[config.mk]
export PLATFORM = ihp-sg13g2
export DESIGN_NAME = table_key_search
export DESIGN_NICKNAME = d
export VERILOG_FILES = /design/src/rtl/table_search_pkg.sv /design/src/rtl/table_search_regfile.sv /design/src/rtl/table_key_search.sv
export SDC_FILE = /design/constraint.sdc
export NUM_CORES = 1
export LEC_CHECK = 0
export BUFFER_PORTS_ARGS = -buffer_cell sg13g2_buf_4
export CORE_ASPECT_RATIO = 1.2
export CORE_MARGIN = 24
export CORE_UTILIZATION = 24
export DETAILED_ROUTE_END_ITERATION = 10
export GPL_TIMING_DRIVEN = 0
export PLACE_DENSITY_LB_ADDON = 0.15
export SYNTH_ARGS = -nofsm -noshare
export SYNTH_HDL_FRONTEND = slang
export SYNTH_HIERARCHICAL = 1
export SYNTH_SLANG_ARGS = --single-unit
[constraint.sdc]
create_clock -name clk -period 2.25 [get_ports clk]
set_input_delay 0.3375 -clock clk [delete_from_list [all_inputs] [get_ports clk]]
set_output_delay 0.3375 -clock clk [all_outputs]
set_load 0.02 [all_outputs]
[src/rtl/table_search_pkg.sv]
// Shared types and defaults for the table key search engine.
package table_search_pkg;

  typedef enum logic [1:0] {IDLE, SCAN, DONE} ts_state_e;

  localparam int TS_DEPTH  = 7;
  localparam int TS_DATA_W = 8;
  localparam int TS_KEY_W  = 4;

  // Power-on contents of entry i.
  function automatic int unsigned ts_default(input int unsigned i);
    return i + 1;
  endfunction

endpackage

[src/rtl/table_search_regfile.sv]
// DEPTH x DATA_W table: async reset to defaults, one write port, one combinational read port.
module table_search_regfile
  import table_search_pkg::*;
#(
  parameter int DEPTH  = TS_DEPTH,
  parameter int DATA_W = TS_DATA_W,
  localparam int IDX_W = $clog2(DEPTH)
) (
  input  logic              clk,
  input  logic              rst_n,
  input  logic              we,
  input  logic [IDX_W-1:0]  waddr,
  input  logic [DATA_W-1:0] wdata,
  input  logic [IDX_W-1:0]  raddr,
  output logic [DATA_W-1:0] rdata
);

  logic [DATA_W-1:0] mem [DEPTH];

  // Addresses past the last entry are silently dropped.
  always_ff @(posedge clk or negedge rst_n) begin
    if (!rst_n) begin
      for (int i = 0; i < DEPTH; i++) mem[i] <= DATA_W'(ts_default(i));
    end else if (we && int'(waddr) < DEPTH) begin
      mem[waddr] <= wdata;
    end
  end

  always_comb begin
    rdata = '0;
    if (int'(raddr) < DEPTH) rdata = mem[raddr];
  end

endmodule

[src/rtl/table_key_search.sv]
// Sequential first-match key search: streams non-matching entries, stops on the first hit.
module table_key_search
  import table_search_pkg::*;
#(
  parameter int DEPTH  = TS_DEPTH,
  parameter int DATA_W = TS_DATA_W,
  parameter int KEY_W  = TS_KEY_W,
  localparam int IDX_W = $clog2(DEPTH)
) (
  input  logic              clk,
  input  logic              rst_n,
  input  logic              wr_en,
  input  logic [IDX_W-1:0]  wr_addr,
  input  logic [DATA_W-1:0] wr_data,
  input  logic              key_valid,
  output logic              key_ready,
  input  logic [KEY_W-1:0]  key,
  output logic              out_valid,
  input  logic              out_ready,
  output logic [DATA_W-1:0] out_data,
  output logic [IDX_W-1:0]  out_idx,
  output logic              done,
  output logic              hit,
  output logic [IDX_W-1:0]  hit_idx
);

  localparam logic [IDX_W-1:0] LAST = IDX_W'(DEPTH - 1);

  ts_state_e         state;
  logic [IDX_W-1:0]  idx;
  logic [KEY_W-1:0]  key_q;
  logic [DATA_W-1:0] rd_data;
  logic              match;

  // Writes only land while idle, so a scan always sees a frozen table.
  table_search_regfile #(.DEPTH(DEPTH), .DATA_W(DATA_W)) u_regfile (
    .clk   (clk),
    .rst_n (rst_n),
    .we    (wr_en && state == IDLE),
    .waddr (wr_addr),
    .wdata (wr_data),
    .raddr (idx),
    .rdata (rd_data)
  );

  assign match     = (DATA_W'(key_q) == rd_data);
  assign out_valid = (state == SCAN) && !match;
  assign out_data  = out_valid ? rd_data : '0;
  assign out_idx   = out_valid ? idx : '0;

  always_ff @(posedge clk or negedge rst_n) begin
    if (!rst_n) begin
      state     <= IDLE;
      idx       <= '0;
      key_q     <= '0;
      hit       <= 1'b0;
      hit_idx   <= '0;
      done      <= 1'b0;
      key_ready <= 1'b1;
    end else begin
      done <= 1'b0;
      case (state)
        IDLE: if (key_valid) begin
          key_q     <= key;
          idx       <= '0;
          hit       <= 1'b0;
          hit_idx   <= '0;
          key_ready <= 1'b0;
          state     <= SCAN;
        end
        SCAN: if (match) begin
          hit     <= 1'b1;
          hit_idx <= idx;
          done    <= 1'b1;
          state   <= DONE;
        end else if (out_ready) begin
          if (idx == LAST) begin
            done  <= 1'b1;
            state <= DONE;
          end else begin
            idx <= idx + IDX_W'(1);
          end
        end
        DONE: begin
          key_ready <= 1'b1;
          state     <= IDLE;
        end
        default: state <= IDLE;
      endcase
    end
  end

endmodule
==> results.yml, run 1 <==
critical_path:
  start_kind: "flop"
  worstSetupPathType: "flop to primary output"
  slowest_stage: "nor4_2"
  cp_cell_sequence: "buf_16 > mux2_2 > a22oi_1 > a221oi_1 > nor4_2 > and2_1 > a21oi_2 > buf_2 > buf_8 > and2_1 > buf_8"
  crit_path_end_kind: "primary output"
  cp_max_fo: 8
  r2r_slack_ps: 200
  arrival_ps: 1890
  critical_path_required_ps: 1910
  max_stage_delay_ps: 260
  rr_worst_depth: 22
synthesis:
  synth_comb_area_leader: "multiplexers"
  synth_cells: 291
  avgSynthCellArea_um2: 21.6
  yosys.cell_types.count: 31
  ys_seq_area_frac: 0.553
  synth_xor_area_frac: 0.00924
  yosys.area_share.simple: 0.129
  synth_seq_cells: 71
  yosys_warnings: 4
  synth-compound-area-share: 0.0652
  syn-cell-area_um2: 6290
  synthMuxAreaShare: 0.204
  synth_nets: 311
cts:
  numCtsBuffers: 17
  path_clk_slew_ps: 30
  clock_latency_ps: 300
  clockBufferDepth: 2
  cts_root_buf: "buf_8"
  cts_tree: "done"
  cts-hold-fix-buffers: 0
  htreeDepth: 4
  cts_sinks: 71
sta:
  drv_fanout: 1
  clock.fmax_mhz: 450
  slew_violations: 0
  finalCriticalPeriod_ps: 2220
  final-setup-viol-count: 0
  finalHoldViolations: 0
  fin_ws_ps: 26.1
  fin_crit_sh: 0.988
  rsz0062_at_grt: "true"
  tightest_slew_ps: 353
  fin_tns_setup_ps: 0
  slew_headroom: 0.859
  finalClockSkew_ps: 15.8
pwr:
  switchingPower_mw: 1.69
  seqPwrFrac: 0.408
  swShare: 0.255
  power_frac_comb: 0.361
  clkPwrFrac: 0.231
  powerDensity_nw_per_um2: 788
  p_int_mw: 4.95
  p_leak_nw: 1140
  vdd_drop_max_mv: 17.3
die:
  die_h_um: 225
  io_pins: 38
  die_w_um: 196
  rows: 46
  initial_utilization: 0.245
  design.core.area_um2: 25600
  tapCellCount: 0
  dieArea_um2: 44100
finish:
  syn_to_final_growth_pct: 34.2
  drive_above_1_share: 0.253
  nets: 436
  final_cell_mix: "dfrbpq_1 (69), mux2_1 (65), buf_1 (50), buf_4 (41), buf_16 (22)"
  diodes: 0
  final_common_cell: "dfrbpq_1"
  fin_cells: 423
worst_hold_path:
  hold_class: "primary input to flop"
  min_path_cells: 3
global_route:
  grt_pass1_wl_mm: 21.6
  antenna_found_initial: 0
  grt_use_total: 0.0459
  grt_start_max_net_pins: 17
  first_global_vias: 2859
  overflow: 0
status:
  failed_checks: "max-fanout violations"
  status: "finished, violations left"
placement:
  post-dp-hpwl_mm: 10.0
  portBuffers: 37
  dpl.cell_count: 350
  place_congestion: 0.509
  pre_cts_ws_ps: -645
detailed_routing:
  wire_per_inst_um: 34.3
  drt_wl_total_mm: 14.5
  vias: 2588
  drc: 0
  drt-pass1-iter-count: 4
  ant_nets: 0
  routedLengthmetal2_mm: 7.10
  wl_metal4_um: 271
  drt_iter0_drc: 119
  via_per_inst: 6.12
  dr_wl_metal3_mm: 7.13
flow_run:
  drv_cap: 0
-- worst paths after layout --
| path | from | to |
|---|---|---|
| worst max register to register | idx[0] | idx[1] |
| worst min-delay path | key_valid | key_ready |
| worst max-delay path | idx[1] | out_data[1] |
| max in group asynchronous | rst_n | u_regfile/mem[3] |
| worst min register to register | key_ready | key_ready |
| min in group asynchronous | rst_n | u_regfile/mem[55] |
-- power groups by stage --
| stage | combinational [mW] | sequential, mW | clock, mW |
|---|---|---|---|
| after floorplan | 1.22 | 2.68 | 0 |
| after global placement | 1.81 | 2.76 | 0 |
| after detailed placement | 1.89 | 2.72 | 0 |
| after CTS | 2.41 | 2.71 | 1.56 |
| after global routing | 2.61 | 2.76 | 1.62 |
| final | 2.40 | 2.71 | 1.53 |
-- timing repair --
| item | 4_1_cts | 5_1_grt |
|---|---|---|
| setup buffers | 49 | 8 |
| endpoints found under the setup margin | 21 | 9 |
| gates cloned | 0 | 0 |
| resized for setup | 35 | 8 |
| pin swaps | 16 | 13 |
-- Yosys cell counts --
master / number / area [um2]
buf_4: 3 / 43.5
nor3_2: 1 / 16.3
nand2b_1: 15 / 136
or2_1: 3 / 27.2
a21o_1: 1 / 12.7
buf_16: 2 / 90.7
nor2b_2: 1 / 12.7
and2_1: 16 / 145
mux2_1: 65 / 1180
nand2b_2: 2 / 29.0
xor2_1: 3 / 43.5
nor2_2: 6 / 65.3
nor4_2: 1 / 21.8
a22oi_1: 7 / 75.9
buf_2: 3 / 27.2
inv_2: 1 / 7.26
nand3_1: 9 / 81.6
inv_1: 10 / 54.4
a21oi_1: 7 / 63.5
and3_1: 3 / 38.1
nand2_1: 13 / 94.3
mux2_2: 5 / 99.8
nor2_1: 11 / 79.8
nor3_1: 3 / 27.2
nand2_2: 1 / 10.9
o21ai_1: 14 / 127
buf_8: 1 / 23.6
nor2b_1: 3 / 27.2
a221oi_1: 9 / 131
dfrbpq_1: 71 / 3480
xnor2_1: 1 / 14.5
-- state kept, by name, indices dropped and copies added, names as in the netlist --
register,cells
state,2
hit_idx,3
key_q,4
key_ready,1
u_regfile/mem,56
idx,3
done,1
hit,1
-- logic make-up (layout without fill, tap and decap cells) --
| logic type | count (synthesis) | in the layout |
|---|---|---|
| AO/OA/AOI/OAI | 38 | 38 |
| XOR/XNOR | 4 | 4 |
| buffers and inverters | 20 | 152 |
| flip-flops | 71 | 71 |
| multiplexers | 70 | 70 |
| AND/OR/NAND/NOR | 88 | 88 |
-- layout make-up --
class	count	area, um2
Clock inverter	9	49.0
Buffer	7	198
Timing Repair Buffer	108	1300
Fill cell	1638	17200
Multi-Input combinational cell	200	2590
Inverter	11	72.6
Clock buffer	17	749
Sequential cell	71	3480
-- per-layer routing --
metal   part of all wire  track usage
Metal2              0.49        0.106
Metal3              0.49       0.0797
Metal4             0.019    0.0000999
Metal5                 0            0
-- per-stage QoR --
step                      power (mW)  cell area (um2)   util  hold WS (ps)
after floorplan                 3.90             6290      -           297
after global placement          4.57             6820  0.266           287
after detailed placement        4.61             6980  0.272           289
after CTS                       6.67             8420  0.328           213
after global routing            6.99             8430  0.329           169
final                           6.64             8430  0.329           222
-- worst max-delay path, delay by kind of cell (launching register included) --
| family | cells | cell delay (ps) |
|---|---|---|
| buf+inv | 4 | 380 |
| compound gates | 3 | 300 |
| mux | 1 | 170 |
| flops | 1 | 240 |
| simple gates | 3 | 510 |
No activity file was read; power rests on OpenSTA's default activity.
==> inputs of run 2 (changes only) <==
Clock period 2.25 ns to 1.89 ns, I/O delays scaled along.
==> run 2 against run 1 <==
Against the previous run:
- the flow finishes with violations (max-fanout violations, negative setup slack)
- sequential power grew 19%
- cell count rose by 0.24%
- combinational power grew 25%
- sequential share of layout area is 0.61 points lower
- largest cell class unchanged
- sequential cell count is the same
- critical path depth grew 3
- clock-buffer cell count unchanged
- setup slack got worse by 320 ps
- global-route usage hardly changed
- clock skew about the same
==> results.yml, run 2 (synthesis results as in run 1) <==
sta:
  finalCriticalPeriod_ps: 2180
  drv_fanout: 1
  fin_ws_ps: -294
  slew_violations: 0
  finalClockSkew_ps: 15.9
  clock.fmax_mhz: 458
  final-setup-viol-count: 9
  tightest_slew_ps: 353
  finalHoldViolations: 0
  slew_headroom: 0.859
  rsz0062_at_grt: "true"
  fin_crit_sh: 1.16
  hold_ws_ps: 167
global_route:
  overflow: 0
  first_global_vias: 2859
  grt_pass1_wl_mm: 21.6
  antenna_found_initial: 0
  grt_use_total: 0.0459
  grt_start_max_net_pins: 17
die:
  tapCellCount: 0
  initial_utilization: 0.245
  io_pins: 38
  die_w_um: 196
  die_h_um: 225
  rows: 46
  dieArea_um2: 44100
  design.core.area_um2: 25600
placement:
  place_congestion: 0.509
  post-dp-hpwl_mm: 10.0
  dpl.cell_count: 350
  portBuffers: 37
  placed_cell_area_um2: 6980
  pre_cts_ws_ps: -951
cts:
  cts_root_buf: "buf_8"
  clockBufferDepth: 2
  htreeDepth: 4
  path_clk_slew_ps: 30
  cts_tree: "done"
  cts_sinks: 71
  numCtsBuffers: 17
  clock_latency_ps: 310
  cts-hold-fix-buffers: 0
pwr:
  vdd_drop_max_mv: 20.6
  p_leak_nw: 1140
  powerDensity_nw_per_um2: 941
detailed_routing:
  wire_per_inst_um: 34.6
  drc: 0
  drt_wl_total_mm: 14.7
  via_per_inst: 6.17
  drt-pass1-iter-count: 4
  ant_nets: 0
  drt_iter0_drc: 95
  vias: 2616
critical_path:
  crit_path_end_kind: "primary output"
  max_stage_delay_ps: 250
  start_kind: "flop"
  cp_cell_sequence: "buf_16 > buf_16 > buf_16 > nand2b_2 > buf_8 > nor2_2 > a221oi_1 > nor4_2 > and2_1 > a21oi_2 > buf_2 > buf_8 > and2_1 > buf_8"
  worstSetupPathType: "flop to primary output"
  slowest_stage: "nor4_2"
  arrival_ps: 1900
  critical_path_required_ps: 1610
  cp_max_fo: 8
finish:
  diodes: 0
  largest_register: "u_regfile/mem"
  fin_cells: 424
  nets: 437
  reg_top3: "u_regfile/mem (56), key_q (4)"
  final_common_cell: "dfrbpq_1"
  drive_above_1_share: 0.276
  syn_to_final_growth_pct: 36.2
  largest_reg_flops: 56
  final_area_um2: 8560
  final_cell_mix: "dfrbpq_1 (69), mux2_1 (65), buf_1 (47), buf_4 (38), buf_16 (24)"
worst_hold_path:
  hold_class: "primary input to flop"
status:
  status: "finished, violations left"
  failed_checks: "max-fanout violations, negative setup slack"
flow_run:
  drv_cap: 0
==> run 2: changes by cell type in the layout (fill, tap and decap cells not counted), sizes merged <==
cell	previous run	this run
buf	132	133
==> run 2: layout make-up <==
cell class	instances	area, um2
Timing Repair Buffer	108	1370
Clock inverter	9	49.0
Clock buffer	17	749
Sequential cell	71	3480
Inverter	11	65.3
Fill cell	1636	17100
Multi-Input combinational cell	200	2610
Buffer	8	243
==> run 2: metrics by stage <==
stage,power (mW),TNS (ps),utilization
after global routing,8.46,-4060,0.334
final,8.06,-2520,0.334
after detailed placement,5.49,-14640,0.272
after CTS,7.94,-2870,0.328
after global placement,5.43,-4520,0.266
after floorplan,4.64,0,-
==> run 2: where the power goes <==
group | switching (mW) | internal (mW)
clock | 0.548 | 1.28
combinational | 1.27 | 1.74
sequential | 0.237 | 2.98
total | 2.05 | 6.00
==> run 2: repair_timing <==
item	in CTS	in global routing
pin swaps	18	17
endpoints found under the hold margin	0	0
setup endpoints to repair	22	20
gates resized for setup	38	18
setup buffers	56	6
==> run 2: final timing paths <==
| kind | startpoint | endpoint | slack (ps) | cells after the start |
|---|---|---|---|---|
| min | key_valid | key_ready | 170 | 3 |
| min in group asynchronous | rst_n | u_regfile/mem[55] | 500 | 3 |
| max in group asynchronous | rst_n | u_regfile/mem[3] | 940 | 4 |
| max reg2reg | idx[1] | idx[1] | -240 | 22 |
| max | idx[1] | out_data[1] | -290 | 14 |
| min reg2reg | key_ready | key_ready | 290 | 2 |
==> run 2: metal layers <==
layer / vias to the layer above / GRT usage / wire [um]
Metal1: 1354 / - / -
Metal2: 1219 / 0.106 / 7350
Metal3: 41 / 0.0798 / 7150
Metal4: 2 / 0.000399 / 145
Metal5: - / 0 / 12
==> run 2: worst max-delay path, delay by kind of cell (launching register included) <==
family / cells / cell delay, ps
and+or+nand+nor: 5 / 660
buffers and inverters: 7 / 600
DFF: 1 / 210
AOI/OAI and AO/OA: 2 / 130
==> inputs of run 3 (changes only) <==
Settings changed: PLACE_DENSITY set to 0.43, PLACE_DENSITY_LB_ADDON 0.15 to unset.
==> run 3 against run 2 <==
Against the previous run:
- routed wire length fell by 3.8%
- global-route usage fell by 0.12 points
- clock-buffer cell count did not move
- clock power barely moved
- final area fell by 1.7%
- the flow still finishes with violations (max-fanout violations, negative setup slack)
- non-clock buffer count fell by 7
- combinational power fell by 4%
- first-iteration DRC count fell by 3.2%
- sequential share of layout area rose by 0.68 points
- worst hold slack improved by 11 ps
==> results.yml, run 3 (synthesis results as in run 1) <==
die:
  dieArea_um2: 44100
  die_w_um: 196
  die_h_um: 225
  io_pins: 38
  initial_utilization: 0.245
  tapCellCount: 0
  rows: 46
  design.core.area_um2: 25600
pwr:
  vdd_drop_max_mv: 23.9
  p_leak_nw: 1140
  powerDensity_nw_per_um2: 942
  finalPower_mw: 7.93
global_route:
  grt_start_max_net_pins: 17
  grt_pass1_wl_mm: 21.3
  overflow: 0
  antenna_found_initial: 0
  first_global_vias: 2872
  grt_use_total: 0.0447
cts:
  cts_root_buf: "buf_8"
  clock_latency_ps: 290
  numCtsBuffers: 17
  htreeDepth: 4
  clockBufferDepth: 2
  cts-hold-fix-buffers: 0
  path_clk_slew_ps: 30
  cts_tree: "done"
  cts_sinks: 71
critical_path:
  start_kind: "flop"
  arrival_ps: 1900
  crit_path_end_kind: "primary output"
  cp_max_fo: 8
  rr_worst_depth: 18
  cpMostUsedCell: "buf_8"
  r2r_slack_ps: -50
  path_delay_family: "buffers and inverters"
  slowest_stage: "dfrbpq_2"
  cp_cell_sequence: "buf_16 > buf_16 > buf_8 > nor2b_1 > o21ai_1 > a221oi_1 > buf_1 > xor2_1 > nor3_2 > a21oi_2 > buf_2 > buf_8 > and2_1 > buf_8"
  worstSetupPathType: "flop to primary output"
  critical_path_required_ps: 1610
  cp_num_buf_inv: 7
  max_stage_delay_ps: 210
  timing.rr.end: "idx[1]"
  reg2reg_from: "idx[1]"
sta:
  fin_tns_setup_ps: -2330
  hold_ws_ps: 178
  slew_headroom: 0.853
  rsz0062_at_grt: "true"
  drv_fanout: 1
  clock.fmax_mhz: 457
  slew_violations: 0
  final-setup-viol-count: 9
  tightest_slew_ps: 368
  fin_crit_sh: 1.16
  fin_ws_ps: -296
  finalHoldViolations: 0
  finalCriticalPeriod_ps: 2190
  finalClockSkew_ps: 3.82
finish:
  largest_register: "u_regfile/mem"
  final_util: 0.329
  fin_cells: 417
  largest_reg_flops: 56
  drive_above_1_share: 0.252
  nets: 430
  reg_top3: "u_regfile/mem (56), key_q (4)"
  final_cell_mix: "dfrbpq_1 (69), mux2_1 (65), buf_1 (45), buf_4 (37), buf_16 (22)"
  final_area_um2: 8420
  fillers: 1639
  syn_to_final_growth_pct: 33.9
  diodes: 0
  final_common_cell: "dfrbpq_1"
detailed_routing:
  drt-pass1-iter-count: 4
  drt_wl_total_mm: 14.1
  vias: 2533
  via_per_inst: 6.07
  drt_iter0_drc: 92
  ant_nets: 0
  wire_per_inst_um: 33.8
  drc: 0
placement:
  pre_cts_ws_ps: -950
  post-dp-hpwl_mm: 9.90
  portBuffers: 37
  dpl.cell_count: 350
  place_congestion: 0.513
  placed_cell_area_um2: 6980
worst_hold_path:
  min_path_cells: 3
  hold-path-endpoint: "key_ready"
  hold_class: "primary input to flop"
  hp-start: "key_valid"
flow_run:
  drv_cap: 0
status:
  status: "finished, violations left"
  failed_checks: "max-fanout violations, negative setup slack"
[run 3: final cells by class]
type	instances	area, um2	area share
Buffer	7	207	0.0246
Clock buffer	17	749	0.0890
Timing Repair Buffer	102	1290	0.154
Sequential cell	71	3480	0.414
Clock inverter	9	49.0	0.00582
Inverter	11	61.7	0.00733
Multi-Input combinational cell	200	2580	0.306
[run 3: timing repair]
item                       CTS  global route
setup buffers               48             6
gates cloned                 0             0
setup endpoints to repair   22            18
gates resized for setup     35             9
pin swaps                   14            11
[run 3: worst min-delay path, cell delays in order]
cell	delay, ps
buf_4	60
nand2b_2	40
a22oi_1	50
[run 3: worst max-delay path by stage]
stage,from,endpoint,slack [ps],cells after the start
floorplan,idx[1],out_data[0],200,10
global placement,idx[0],out_data[3],-380,10
detailed placement,idx[0],out_idx[2],-950,14
CTS,idx[0],out_idx[2],-350,16
global route,idx[0],out_data[1],-440,15
finish,idx[1],out_data[1],-300,14
[run 3: metal layers]
layer / track usage / vias up / routed length (um)
Metal1: - / 1332 / -
Metal3: 0.0796 / 16 / 7110
Metal5: 0 / - / 0
Metal2: 0.101 / 1185 / 6950
Metal4: 0 / 0 / 40
[run 3: where the power goes]
part / internal [mW] / switching [mW] / total, mW
Sequential: 2.98 / 0.238 / 3.22
Combinational: 1.67 / 1.23 / 2.89
Clock: 1.28 / 0.533 / 1.81
